**src/rtl/if_fetch_stage.sv**
```systemverilog
// IF stage and IF/ID register: PC, single-outstanding imem handshake, redirect target.
// Optional performance counters are enabled by defining IF_FETCH_PERF_CNT_EN.
module if_fetch_stage #(
    parameter logic [31:0] RESET_PC  = 32'h0000_3000,
    parameter logic [31:0] NOP_INSTR = 32'h0000_0000
) (
    input  logic        clk,
    input  logic        rst,
    input  logic        wpcir,
    input  logic [1:0]  NPCOp,
    input  logic [31:0] rs_data,
    output logic        imem_req,
    output logic [31:0] imem_addr,
    input  logic        imem_ack,
    input  logic [31:0] imem_rdata,
    output logic [31:0] ifid_pc4,
    output logic [31:0] ifid_instr,
    output logic        ifid_valid,
    output logic [31:0] perf_stall_cnt,
    output logic [31:0] perf_flush_cnt
);

    typedef enum logic [1:0] {S_REQ, S_HOLD, S_DROP} state_t;

    state_t      state, state_n;
    logic [31:0] pc, pc_n, pc_plus4;
    logic [31:0] drop_addr, drop_addr_n;
    logic [31:0] hold_pc4, hold_pc4_n, hold_instr, hold_instr_n;
    logic [31:0] ifid_pc4_n, ifid_instr_n;
    logic        ifid_valid_n;
    logic        redirect, bubble;
    logic [31:0] target;

    assign pc_plus4 = pc + 32'd4;
    assign redirect = ifid_valid & (NPCOp != 2'b00) & ~wpcir;

    always_comb begin
        case (NPCOp)
            2'b01:   target = ifid_pc4 + {{14{ifid_instr[15]}}, ifid_instr[15:0], 2'b00};
            2'b10:   target = {ifid_pc4[31:28], ifid_instr[25:0], 2'b00};
            2'b11:   target = {rs_data[31:2], 2'b00};
            default: target = pc_plus4;
        endcase
    end

    // The request stays up through S_DROP so the abandoned fetch completes cleanly.
    assign imem_req  = ~rst & (state != S_HOLD);
    assign imem_addr = (state == S_DROP) ? drop_addr : pc;

    always_comb begin
        // NOTE: every variable gets a default first so no path leaves one unassigned (no latches).
        state_n      = state;
        pc_n         = pc;
        drop_addr_n  = drop_addr;
        hold_pc4_n   = hold_pc4;
        hold_instr_n = hold_instr;
        ifid_pc4_n   = ifid_pc4;
        ifid_instr_n = ifid_instr;
        ifid_valid_n = ifid_valid;
        bubble       = 1'b0;
        case (state)
            S_REQ: begin
                if (imem_ack) begin
                    if (redirect) begin
                        pc_n   = target;
                        bubble = 1'b1;
                    end else if (wpcir) begin
                        hold_pc4_n   = pc_plus4;
                        hold_instr_n = imem_rdata;
                        pc_n         = pc_plus4;
                        state_n      = S_HOLD;
                    end else begin
                        ifid_pc4_n   = pc_plus4;
                        ifid_instr_n = imem_rdata;
                        ifid_valid_n = 1'b1;
                        pc_n         = pc_plus4;
                    end
                end else if (redirect) begin
                    drop_addr_n = pc;
                    pc_n        = target;
                    bubble      = 1'b1;
                    state_n     = S_DROP;
                end else if (!wpcir) begin
                    bubble = 1'b1;
                end
            end
            S_HOLD: begin
                if (!wpcir) begin
                    state_n = S_REQ;
                    if (redirect) begin
                        pc_n   = target;
                        bubble = 1'b1;
                    end else begin
                        ifid_pc4_n   = hold_pc4;
                        ifid_instr_n = hold_instr;
                        ifid_valid_n = 1'b1;
                    end
                end
            end
            S_DROP: begin
                if (imem_ack) state_n = S_REQ;
                if (redirect) pc_n = target;
                if (!wpcir) bubble = 1'b1;
            end
            default: state_n = S_REQ;
        endcase
        // A bubble keeps ifid_pc4 so a later relative target still has a defined base.
        if (bubble) begin
            ifid_valid_n = 1'b0;
            ifid_instr_n = NOP_INSTR;
        end
    end

    always_ff @(posedge clk) begin
        // NOTE: sequential state uses non-blocking assignments so all flops update together.
        if (rst) begin
            state      <= S_REQ;
            pc         <= RESET_PC;
            drop_addr  <= 32'd0;
            hold_pc4   <= 32'd0;
            hold_instr <= NOP_INSTR;
            ifid_pc4   <= 32'd0;
            ifid_instr <= NOP_INSTR;
            ifid_valid <= 1'b0;
        end else begin
            state      <= state_n;
            pc         <= pc_n;
            drop_addr  <= drop_addr_n;
            hold_pc4   <= hold_pc4_n;
            hold_instr <= hold_instr_n;
            ifid_pc4   <= ifid_pc4_n;
            ifid_instr <= ifid_instr_n;
            ifid_valid <= ifid_valid_n;
        end
    end

`ifdef IF_FETCH_PERF_CNT_EN
    logic [31:0] stall_cnt, flush_cnt;

    always_ff @(posedge clk) begin
        if (rst) begin
            stall_cnt <= 32'd0;
            flush_cnt <= 32'd0;
        end else begin
            if (wpcir)    stall_cnt <= stall_cnt + 32'd1;
            if (redirect) flush_cnt <= flush_cnt + 32'd1;
        end
    end

    assign perf_stall_cnt = stall_cnt;
    assign perf_flush_cnt = flush_cnt;
`else
    assign perf_stall_cnt = 32'd0;
    assign perf_flush_cnt = 32'd0;
`endif

endmodule
```
**config.mk**
```make
export PLATFORM = asap7
export DESIGN_NAME = if_fetch_stage
export DESIGN_NICKNAME = d
export VERILOG_FILES = /design/src/rtl/if_fetch_stage.sv
export SDC_FILE = /design/constraint.sdc
export NUM_CORES = 1
export LEC_CHECK = 0
export BUFFER_PORTS_ARGS = -buffer_cell BUFx4_ASAP7_75t_R
export CORE_MARGIN = 1
export CORE_UTILIZATION = 55
export CORNER = TC
export CTS_CLUSTER_DIAMETER = 40
export DETAILED_ROUTE_END_ITERATION = 16
export PLACE_DENSITY = 0.79
export SLEW_MARGIN = 15
export SYNTH_ARGS = -nofsm -noshare
export SYNTH_HDL_FRONTEND = slang
export SYNTH_SLANG_ARGS = --single-unit
```
**constraint.sdc**
```tcl
# times in ps, capacitances in fF
create_clock -name clk -period 540 [get_ports clk]
set_input_delay 162 -clock clk [delete_from_list [all_inputs] [get_ports clk]]
set_output_delay 162 -clock clk [all_outputs]
set_load 5 [all_outputs]
```
Word level (Yosys, flattened, before mapping) --
Cells that the tools add are included.
Storage, ports and cells: register bits 195, output and inout bits 162, input bits 70, logic and storage cells 80
Cells by class: eq/ne operators 15, reduce and logical (&&, ||, !) cells 10, add/sub/neg operators 2, multiplexer cells 38, bitwise operators 7
Operators with widths (count):
- $mux 32 | 15
- $pmux 32 s3 | 2
- $pmux 32 s2 | 2
- $add 32x3->32 const B | 1
- $add 32x32->32 | 1
- $mux 2 | 6
- $ne 2x2->1 const B | 6
- $mux 1 | 10
- $ne 3x3->1 const B | 3
- $eq 2x2->1 const B | 3
- $pmux 2 s3 | 1
- $reduce_and 6->1 | 1
- $reduce_and 5->1 | 1
- $eq 2x1->1 const B | 2
- $not 1->1 | 4
- $reduce_and 4->1 | 1
- $reduce_bool 2->1 | 2
- $and 1x1->1 | 3
- $pmux 1 s3 | 1
- $reduce_and 3->1 | 1
- $reduce_bool 3->1 | 1
- $logic_not 2->1 | 1
- $ne 2x1->1 const B | 1
- $pmux 1 s2 | 1
- 2 further kinds | 2

Depth between registers and ports, before layout --
Gate-level depths: netlist of run 1.
depth in word-level cells 7, gate-level depth with buffers 11, gate-level depth less buffers 11

Least setup slack after synthesis of run 1 --
Ideal clock, no wire load.
path kind reg2reg, start register ifid_instr[1], end register pc[16], buffers on the path 0, setup time 19.7 ps, clock period less this slack 452.6 ps, arrival time 432.9 ps, cell stages (with the launch flop) 12, required time 520.3 ps, path slack 87.4 ps, path through DFFHQNx1 INVx1 FAx1 MAJx2 MAJx2 OR3x1 AO222x2 AO21x1 OA211x2 OR3x1 AOI211x1 OA31x2
On the way: longest elaborated chain between the ends 5, elaborated cells between the ends (all ways) 7, classes of those cells 1 x add/sub; 6 x mux
RTL lines:
- start, declared | line 17 | output logic [31:0] ifid_instr,
- start signal, assigned | line 132 | ifid_instr <= ifid_instr_n;
- $add 32x32->32 * | line 39 | 2'b01: target = ifid_pc4 + {{14{ifid_instr[15]}}, ifid_instr[15:0], 2'b00};
- $pmux 32 s3 * | line 38 | case (NPCOp)
- $mux 32, on equally long branches
- $mux 32, on equally long branches | line 88, 63
- $pmux 32 s3 * | line 61 | case (state)
- end signal, assigned | line 127 | pc <= pc_n;
- end, declared | line 26 | logic [31:0] pc, pc_n, pc_plus4;
Every way passes the cells marked *; elsewhere a longest branch is shown, timed or not. The select of a mux whose other input is x is not followed. A chain may end at the register's enable or synchronous reset.

Worst setup path after layout of run 1 --
start register state[1], end output port imem_addr[30]
On the way: longest elaborated chain between the ends 2
RTL lines:
- start, declared | line 25 | state_t state, state_n;
- start signal, assigned | line 126 | state <= state_n;
- $eq 2x2->1 | line 48 | assign imem_addr = (state == S_DROP) ? drop_addr : pc;
- $mux 32 | line 48
- end, declared | line 13 | output logic [31:0] imem_addr,
No other way between the ends.

==> results.cfg, run 1 <==
[cts]
cts_buffers = 17
clk_pin_slew_ps = 19
tritoncts = built
insertion_delay_ps = 95
cts_max_level = 4
clockRootBuffer = BUFx4
clkSinkCount = 195
clockBufferDepth = 2
postCtsHoldBufs = 0

[synth]
yosysWarnings = 1
synth.avg_cell_area_um2 = 0.121
seq_area_frac_synth = 0.296
syn_area_um2 = 192
async_flop_share = 0
netlist_top_cells_area = DFFHQNx1, OA211x2, NAND2x1
synth_top_area_frac = 0.296
synthCells = 1586
ys_seq_elements = 195
synth_cell_types = 38
synth-main-ff-cell = DFFHQNx1
yosys.area.top_type = DFFHQNx1

[setup_path]
cp.arrival_ps = 351
crit_path_end_kind = output port
critPathRequiredTime_ps = 378
critPathLaunchType = register
cp_max_fo = 25
path_class = register to output port

[place]
pre_cts_slack_ps = 75.5
gp_congestion = 0.601
place_hpwl_mm = 3.42
port_buffers = 165

[sta]
min_period_ps = 513
final_hold_viol_count = 0
clock_skew_ps = 12.5
max_slew_margin = 0.180
timing.final.crit_share = 0.950
grt_setup_unrepaired = no
max_slew.worst_pin.slew_ps = 262
fmax_mhz = 1950
slew_viol_final = 0
fin_ws_ps = 27.0
final.setup.tns_ps = 0
report.final.setup_viol = 0

[floorplan]
rows = 68
core_area_um2 = 342
die_width_um = 20.7
die_h_um = 20.7
start_util = 0.561
ioPinCount = 232
die_area_um2 = 428

[global_route]
grt_overflow = 0
grt.total_usage = 0.129
grt_pass1_wl_mm = 7.06
grt_max_degree = 119
first_global_vias = 13100

[routing]
viasPerCell = 8.11
ant_nets = 0
drt-initial-drc-count = 418
first_pass_iters = 6
wl_m3_mm = 2.37
avgRoutedWirePerCell_um = 2.59
wl_m2_mm = 1.60
m4_length_um = 588
drc = 0
totalWireLength_mm = 4.67
num_vias = 14600

[final_layout]
fill_cells = 1840
drive_gt1_frac = 0.398
insertedDiodeCount = 0
nets = 1723
syn2layout_area_growth_pct = 9.72

[power]
max-vdd-ir-drop_mv = 2.55
p_leak_uw = 0.191
powerDensity_nw_per_um2 = 5750

[flow_run]
drv_cap = 0

[worst_hold_path]
hold_class = register to register

[run_status]
status = finished clean
## synth_stat cells (all sizes together) (3+ instances only)
cell type  instances
NAND2            211
AND3              44
AO32               3
OAI21             23
AO22              12
INV              134
NOR2              53
MAJ               11
AND2              39
OA31               4
OR4                9
AND4              16
OA21              58
AOI221             3
XNOR2             42
AO221             19
AOI211            38
AO211              8
OR3               51
OR2               34
XOR2              28
BUF              214
OR5                7
OA211            200
AOI21             28
AO21              89
DFFHQN           195
## cells in the final DEF, fill, tap and decap left out, types with 7 or more instances in the layout
master,instances
NAND2x1,211
OA211x2,200
DFFHQNx1,193
BUFx4,166
INVx1,133
AO21x1,89
TIELOx1,64
OA21x2,58
NOR2x1,52
OR3x1,51
AND3x1,44
AND2x2,39
XNOR2x2,39
AOI211x1,38
OR2x2,34
AOI21x1,28
XOR2x2,28
BUFx3,28
OAI21x1,23
AO221x1,19
BUFx10,17
AND4x1,16
AO22x1,12
MAJx2,11
OR4x1,9
AO211x2,8
OR5x1,7
## flip-flops by register name, indices dropped and copies added, names as in the netlist
signal / count
pc: 32
hold_instr: 32
drop_addr: 32
hold_pc4: 32
ifid_instr: 32
ifid_pc4: 32
ifid_valid: 1
state: 2
## what timing repair did
action / 4_1_cts / 5_1_grt
setup buffers: 0 / 0
hold endpoints to repair: 0 / 0
gates resized for setup: 0 / 2
endpoints found under the setup margin: 0 / 3
## logic make-up (layout without fill, tap and decap cells)
logic type | after synthesis | in the layout | synth area share
AO/OA/AOI/OAI | 494 | 494 | 0.308
AND/OR/NAND/NOR | 466 | 466 | 0.216
buffers and inverters | 348 | 364 | 0.112
flip-flops | 195 | 195 | 0.296
XOR/XNOR | 70 | 70 | 0.0587
adder cells (fa/ha/maj) | 12 | 12 | 0.00858
other | 1 | 64 | 0.000228
## final timing paths
check        cells after the start            end          start  slack [ps]
max                              6  imem_addr[30]       state[1]          27
min                              1    ifid_pc4[0]    ifid_pc4[0]          63
max reg2reg                     11         pc[16]  ifid_instr[1]          75
min reg2reg                      1    ifid_pc4[0]    ifid_pc4[0]          63
## worst max-delay path, cell delays in order, from the launching register on
cell	delay [ps]
DFFHQNx2	86
INVx1	26
NAND2x1	15
BUFx3	49
NAND2x1	23
OA21x2	24
BUFx4	29
## area by class of cell
cell class                 count  area (um2)  area share
clock buffer                  20        4.45      0.0211
clock inverter                12        3.08      0.0146
inverter                     134        5.88      0.0279
multi-input combinational   1042         114       0.539
sequential                   195        56.9       0.270
tap                          136        3.97      0.0188
tie                           64        2.80      0.0133
timing repair buffer         198        20.0      0.0950
## metal layers
metal / vias to the layer above / track usage / part of all wire
M7: - / 0 / 0
M6: 0 / 0 / 0
M5: 0 / 0.0255 / 0.025
M4: 162 / 0.0494 / 0.13
M3: 1014 / 0.270 / 0.51
M2: 7941 / 0.280 / 0.34
M1: 5488 / - / -
## metrics by stage
step | area [um2] | cells | hold slack (ps) | total power (uW) | util
floorplan | 195 | 1649 | 59.3 | 786 | -
detailed placement | 203 | 1769 | 62.8 | 847 | 0.594
global route | 211 | 1801 | 65.3 | 1240 | 0.616
finish | 211 | 1801 | 63.0 | 1210 | 0.616
CTS | 211 | 1801 | 63.2 | 1210 | 0.616
global placement | 203 | 1769 | 62.2 | 844 | 0.594
## report_power, final
group / internal (uW) / switching [uW] / leakage (uW) / total, uW
registers: 466 / 42.2 / 0.0437 / 508
clock network: 191 / 185 / 0.00860 / 376
logic: 153 / 174 / 0.139 / 327
No activity file was read; power rests on OpenSTA's default activity.
==> run 2: changes to the inputs <==
- CELL_PAD_IN_SITES_DETAIL_PLACEMENT: not set -> 1
- CELL_PAD_IN_SITES_GLOBAL_PLACEMENT: not set -> 1
- CORE_UTILIZATION: 55 -> 45
- PLACE_DENSITY: 0.79 -> not set
- PLACE_DENSITY_LB_ADDON: not set -> 0.1
==> run 2 against run 1 <==
- clock power decreased by 5%
- wire length increased by 12%
- worst hold slack improved by 0.96 ps
- sequential power about the same
- maximum frequency increased by 4.4%
- flip-flop and latch count unchanged
==> results.cfg, run 2 (synthesis results as in run 1) <==
[sta]
timing.final.crit_share = 0.910
min_period_ps = 491
fmax_mhz = 2040
report.final.setup_viol = 0
max_slew_margin = 0.233
final_hold_viol_count = 0
grt_setup_unrepaired = no
final.setup.tns_ps = 0
clock_skew_ps = 11.0
slew_viol_final = 0
max_slew.worst_pin.slew_ps = 245

[setup_path]
cpMostUsedCell = NAND2x1
cp_slowest_stage_delay_ps = 75
critPathLaunchType = register
cp.arrival_ps = 329
crit_path_cell_trace = NAND2x1 > BUFx6f > NAND2x1 > OA21x2 > BUFx4
startpoint = state[0]
crit_slowest_cell = DFFHQNx1
cp_max_fo = 47
crit_path_end_kind = output port
reg2reg_from = pc[5]
critPathRequiredTime_ps = 378
path_class = register to output port

[final_layout]
syn2layout_area_growth_pct = 9.49
multiInputGateArea_um2 = 114
stdcell_count = 1821
nets = 1727
insertedDiodeCount = 0
regArea_um2 = 56.9
final_common_cell = NAND2x1
drive_gt1_frac = 0.398
most-common-layout-cells = NAND2x1, OA211x2, DFFHQNx1, BUFx4, INVx1
fill_cells = 2908

[cts]
insertion_delay_ps = 96
postCtsHoldBufs = 0
cts_setup_buffers = 0
clockBufferDepth = 2
cts_max_level = 4
clkSinkCount = 195
clockRootBuffer = BUFx4
clk_pin_slew_ps = 19
cts_resized = 0
cts_buffers = 17
tritoncts = built

[routing]
viasPerCell = 8.03
avgRoutedWirePerCell_um = 2.88
ant_nets = 0
drc = 0
num_vias = 14600
first_pass_iters = 5
drt-initial-drc-count = 355
totalWireLength_mm = 5.25

[place]
gp_congestion = 0.587
port_buffers = 165
placedCellCount = 1789
place_hpwl_mm = 3.87

[run_status]
status = finished clean

[global_route]
first_global_vias = 13500
grt_max_degree = 119
grt_overflow = 0
grt_pass1_wl_mm = 7.72
grt.total_usage = 0.122

[floorplan]
die_width_um = 22.7
start_util = 0.454
core_area_um2 = 423
die_area_um2 = 513
die_h_um = 22.7
ioPinCount = 232
rows = 76

[worst_hold_path]
hold_class = register to register
worstHoldStart = ifid_pc4[1]

[power]
p_leak_uw = 0.192
max-vdd-ir-drop_mv = 2.34
powerDensity_nw_per_um2 = 5690

[flow_run]
drv_cap = 0
-- run 2: final timing paths --
| kind | end | slack, ps | depth (start not counted) |
|---|---|---|---|
| min reg2reg | ifid_pc4[1] | 64 | 1 |
| max reg2reg | pc[31] | 72 | 9 |
| max | imem_addr[30] | 49 | 5 |
| min | ifid_pc4[1] | 64 | 1 |
-- run 2: area by class of cell --
| type | instances | area share |
|---|---|---|
| multi-input combinational | 1042 | 0.540 |
| timing repair buffer | 202 | 0.0977 |
| tap | 152 | 0.0211 |
| clock buffer | 23 | 0.0215 |
| inverter | 134 | 0.0280 |
| clock inverter | 9 | 0.00763 |
| sequential | 195 | 0.271 |
| tie | 64 | 0.0133 |
-- run 2: power breakdown --
part           switching [uW]  total [uW]  internal, uW
Sequential               41.5         507           466
Combinational             177         331           154
Clock                     176         359           183
-- run 2: critical path: cells and delay by family (launching register included) --
family	cells	cell delay [ps]
flip-flops	1	75
buffers and inverters	2	63
AND/OR/NAND/NOR	2	45
AO/OA/AOI/OAI	1	25
-- run 2: routing by layer --
metal,routed length [um],global-route usage,vias to the layer above,share of wire
M6,0,0,0,0
M2,2030,0.271,8247,0.39
M4,484,0.0466,147,0.092
M7,0,0,-,0
M1,-,-,5497,-
M3,2600,0.251,731,0.50
M5,128,0.0243,0,0.024
-- run 2: per-stage QoR --
step                      power [uW]  cell area (um2)  hold slack [ps]  utilization  setup slack [ps]
after floorplan                  786              195             59.3            -              87.4
after global placement           851              204             63.9        0.482              80.2
after detailed placement         852              204             65.3        0.482              78.4
after CTS                       1200              210             65.4        0.497              55.6
after global routing            1230              210             67.4        0.497              32.6
final                           1200              210             64.0        0.497              48.8
==> run 3: changes to the inputs <==
- MAX_ROUTING_LAYER: not set -> M5
==> run 3 against run 2 <==
- wire length down 0.78%
- first-iteration DRC count fell by 2.0%
- sequential power about the same
- via count is 1.1% lower
- clock skew shrank 4.3 ps
- cell area is essentially flat
- worst hold slack got worse by 2.1 ps
- power fell by 1.3%
- largest power group unchanged
==> results.cfg, run 3 (synthesis results as in run 1) <==
[run_status]
status = finished clean

[cts]
clockRootBuffer = BUFx4
insertion_delay_ps = 92
tritoncts = built
cts_buffers = 17
clockBufferDepth = 2
clkSinkCount = 195
cts_resized = 0
postCtsHoldBufs = 0
cts_max_level = 4
cts_setup_buffers = 0
clk_pin_slew_ps = 19

[floorplan]
die_h_um = 22.7
core_area_um2 = 423
die_width_um = 22.7
rows = 76
start_util = 0.454
die_area_um2 = 513
ioPinCount = 232

[power]
max-vdd-ir-drop_mv = 3.04
p_int_uw = 790
p_clk_frac = 0.291
p_sw_frac = 0.331
seqPwrFrac = 0.429
p_switching_uw = 391
p_leak_uw = 0.191
powerDensity_nw_per_um2 = 5620
pwr-share-comb = 0.280

[worst_hold_path]
hold_class = register to register

[setup_path]
critPathRequiredTime_ps = 378
crit_path_end_kind = output port
critPathLaunchType = register
cp.depth = 5
crit_slowest_cell = DFFHQNx1
critPathBufInv = 2
reg2reg_from = pc[5]
path_class = register to output port
cp_slowest_stage_delay_ps = 75
crit_family = flip-flops
startpoint = state[0]
crit_path_cell_trace = NAND2x1 > BUFx6f > NAND2x1 > OA21x2 > BUFx4
cp.arrival_ps = 328
reg2reg_depth = 9
r2r_slack_ps = 74
cp_max_fo = 47
r2r_end = pc[31]
crit_path_end = imem_addr[20]
cpMostUsedCell = NAND2x1

[routing]
totalWireLength_mm = 5.21
drc = 0
first_pass_iters = 4
avgRoutedWirePerCell_um = 2.86
drt-initial-drc-count = 348
ant_nets = 0
viasPerCell = 7.95
num_vias = 14500

[sta]
slew_viol_final = 0
clock_skew_ps = 6.63
min_period_ps = 490
fmax_mhz = 2040
max_slew_margin = 0.216
final.setup.tns_ps = 0
fin_ws_ps = 49.8
timing.final.crit_share = 0.908
max_slew.worst_pin.slew_ps = 251
report.final.setup_viol = 0
grt_setup_unrepaired = no
final_hold_viol_count = 0

[final_layout]
most-common-layout-cells = NAND2x1, OA211x2, DFFHQNx1, BUFx4, INVx1
design_area_um2 = 210
insertedDiodeCount = 0
drive_gt1_frac = 0.398
syn2layout_area_growth_pct = 9.45
nets = 1727
final_core_util = 0.496
final_common_cell = NAND2x1

[place]
gp_congestion = 0.660
place_hpwl_mm = 3.84
port_buffers = 165
pre_cts_slack_ps = 81.0
placed_area_um2 = 204

[global_route]
grt.total_usage = 0.158
first_global_vias = 13600
grt_max_degree = 119
grt_overflow = 0
grt_pass1_wl_mm = 7.74

[flow_run]
drv_cap = 0
## run 3: layer usage
metal | routed length, um | part of all wire | vias up | GRT usage
M1 | - | - | 5497 | -
M2 | 2050 | 0.39 | 8099 | 0.271
M3 | 2550 | 0.49 | 716 | 0.246
M4 | 445 | 0.085 | 156 | 0.0480
M5 | 166 | 0.032 | 0 | 0.0285
M6 | 0 | 0 | 0 | -
M7 | 0 | 0 | - | -
## run 3: area by class of cell
type | instances | area, um2
Clock buffer | 20 | 4.13
Clock inverter | 12 | 1.91
Fill cell | 2905 | 213
Inverter | 134 | 5.88
Multi-Input combinational cell | 1042 | 114
Sequential cell | 195 | 56.9
Tap cell | 152 | 4.43
Tie cell | 64 | 2.80
Timing Repair Buffer | 202 | 20.5
## run 3: worst min path at each step
stage / from / slack [ps] / cells after the start / end
6_report: ifid_pc4[1] / 62 / 1 / ifid_pc4[1]
5_1_grt: ifid_pc4[1] / 66 / 1 / ifid_pc4[1]
3_3_place_gp: ifid_pc4[1] / 63 / 1 / ifid_pc4[1]
4_1_cts: ifid_pc4[1] / 63 / 1 / ifid_pc4[1]
2_1_floorplan: ifid_pc4[0] / 59 / 1 / ifid_pc4[0]
3_5_place_dp: ifid_pc4[1] / 63 / 1 / ifid_pc4[1]
## run 3: per-stage QoR
stage / instances / hold slack (ps) / total power (uW)
final: 1821 / 61.9 / 1180
after global placement: 1789 / 63.3 / 851
after CTS: 1821 / 63.2 / 1190
after detailed placement: 1789 / 62.9 / 852
after global routing: 1821 / 66.4 / 1210
after floorplan: 1649 / 59.3 / 786
## run 3: power by group through the flow
stage / clock, uW / combinational [uW] / sequential, uW
CTS: 348 / 330 / 508
floorplan: 0 / 284 / 502
detailed placement: 0 / 329 / 523
finish: 344 / 331 / 507
global route: 360 / 344 / 509
global placement: 0 / 328 / 523
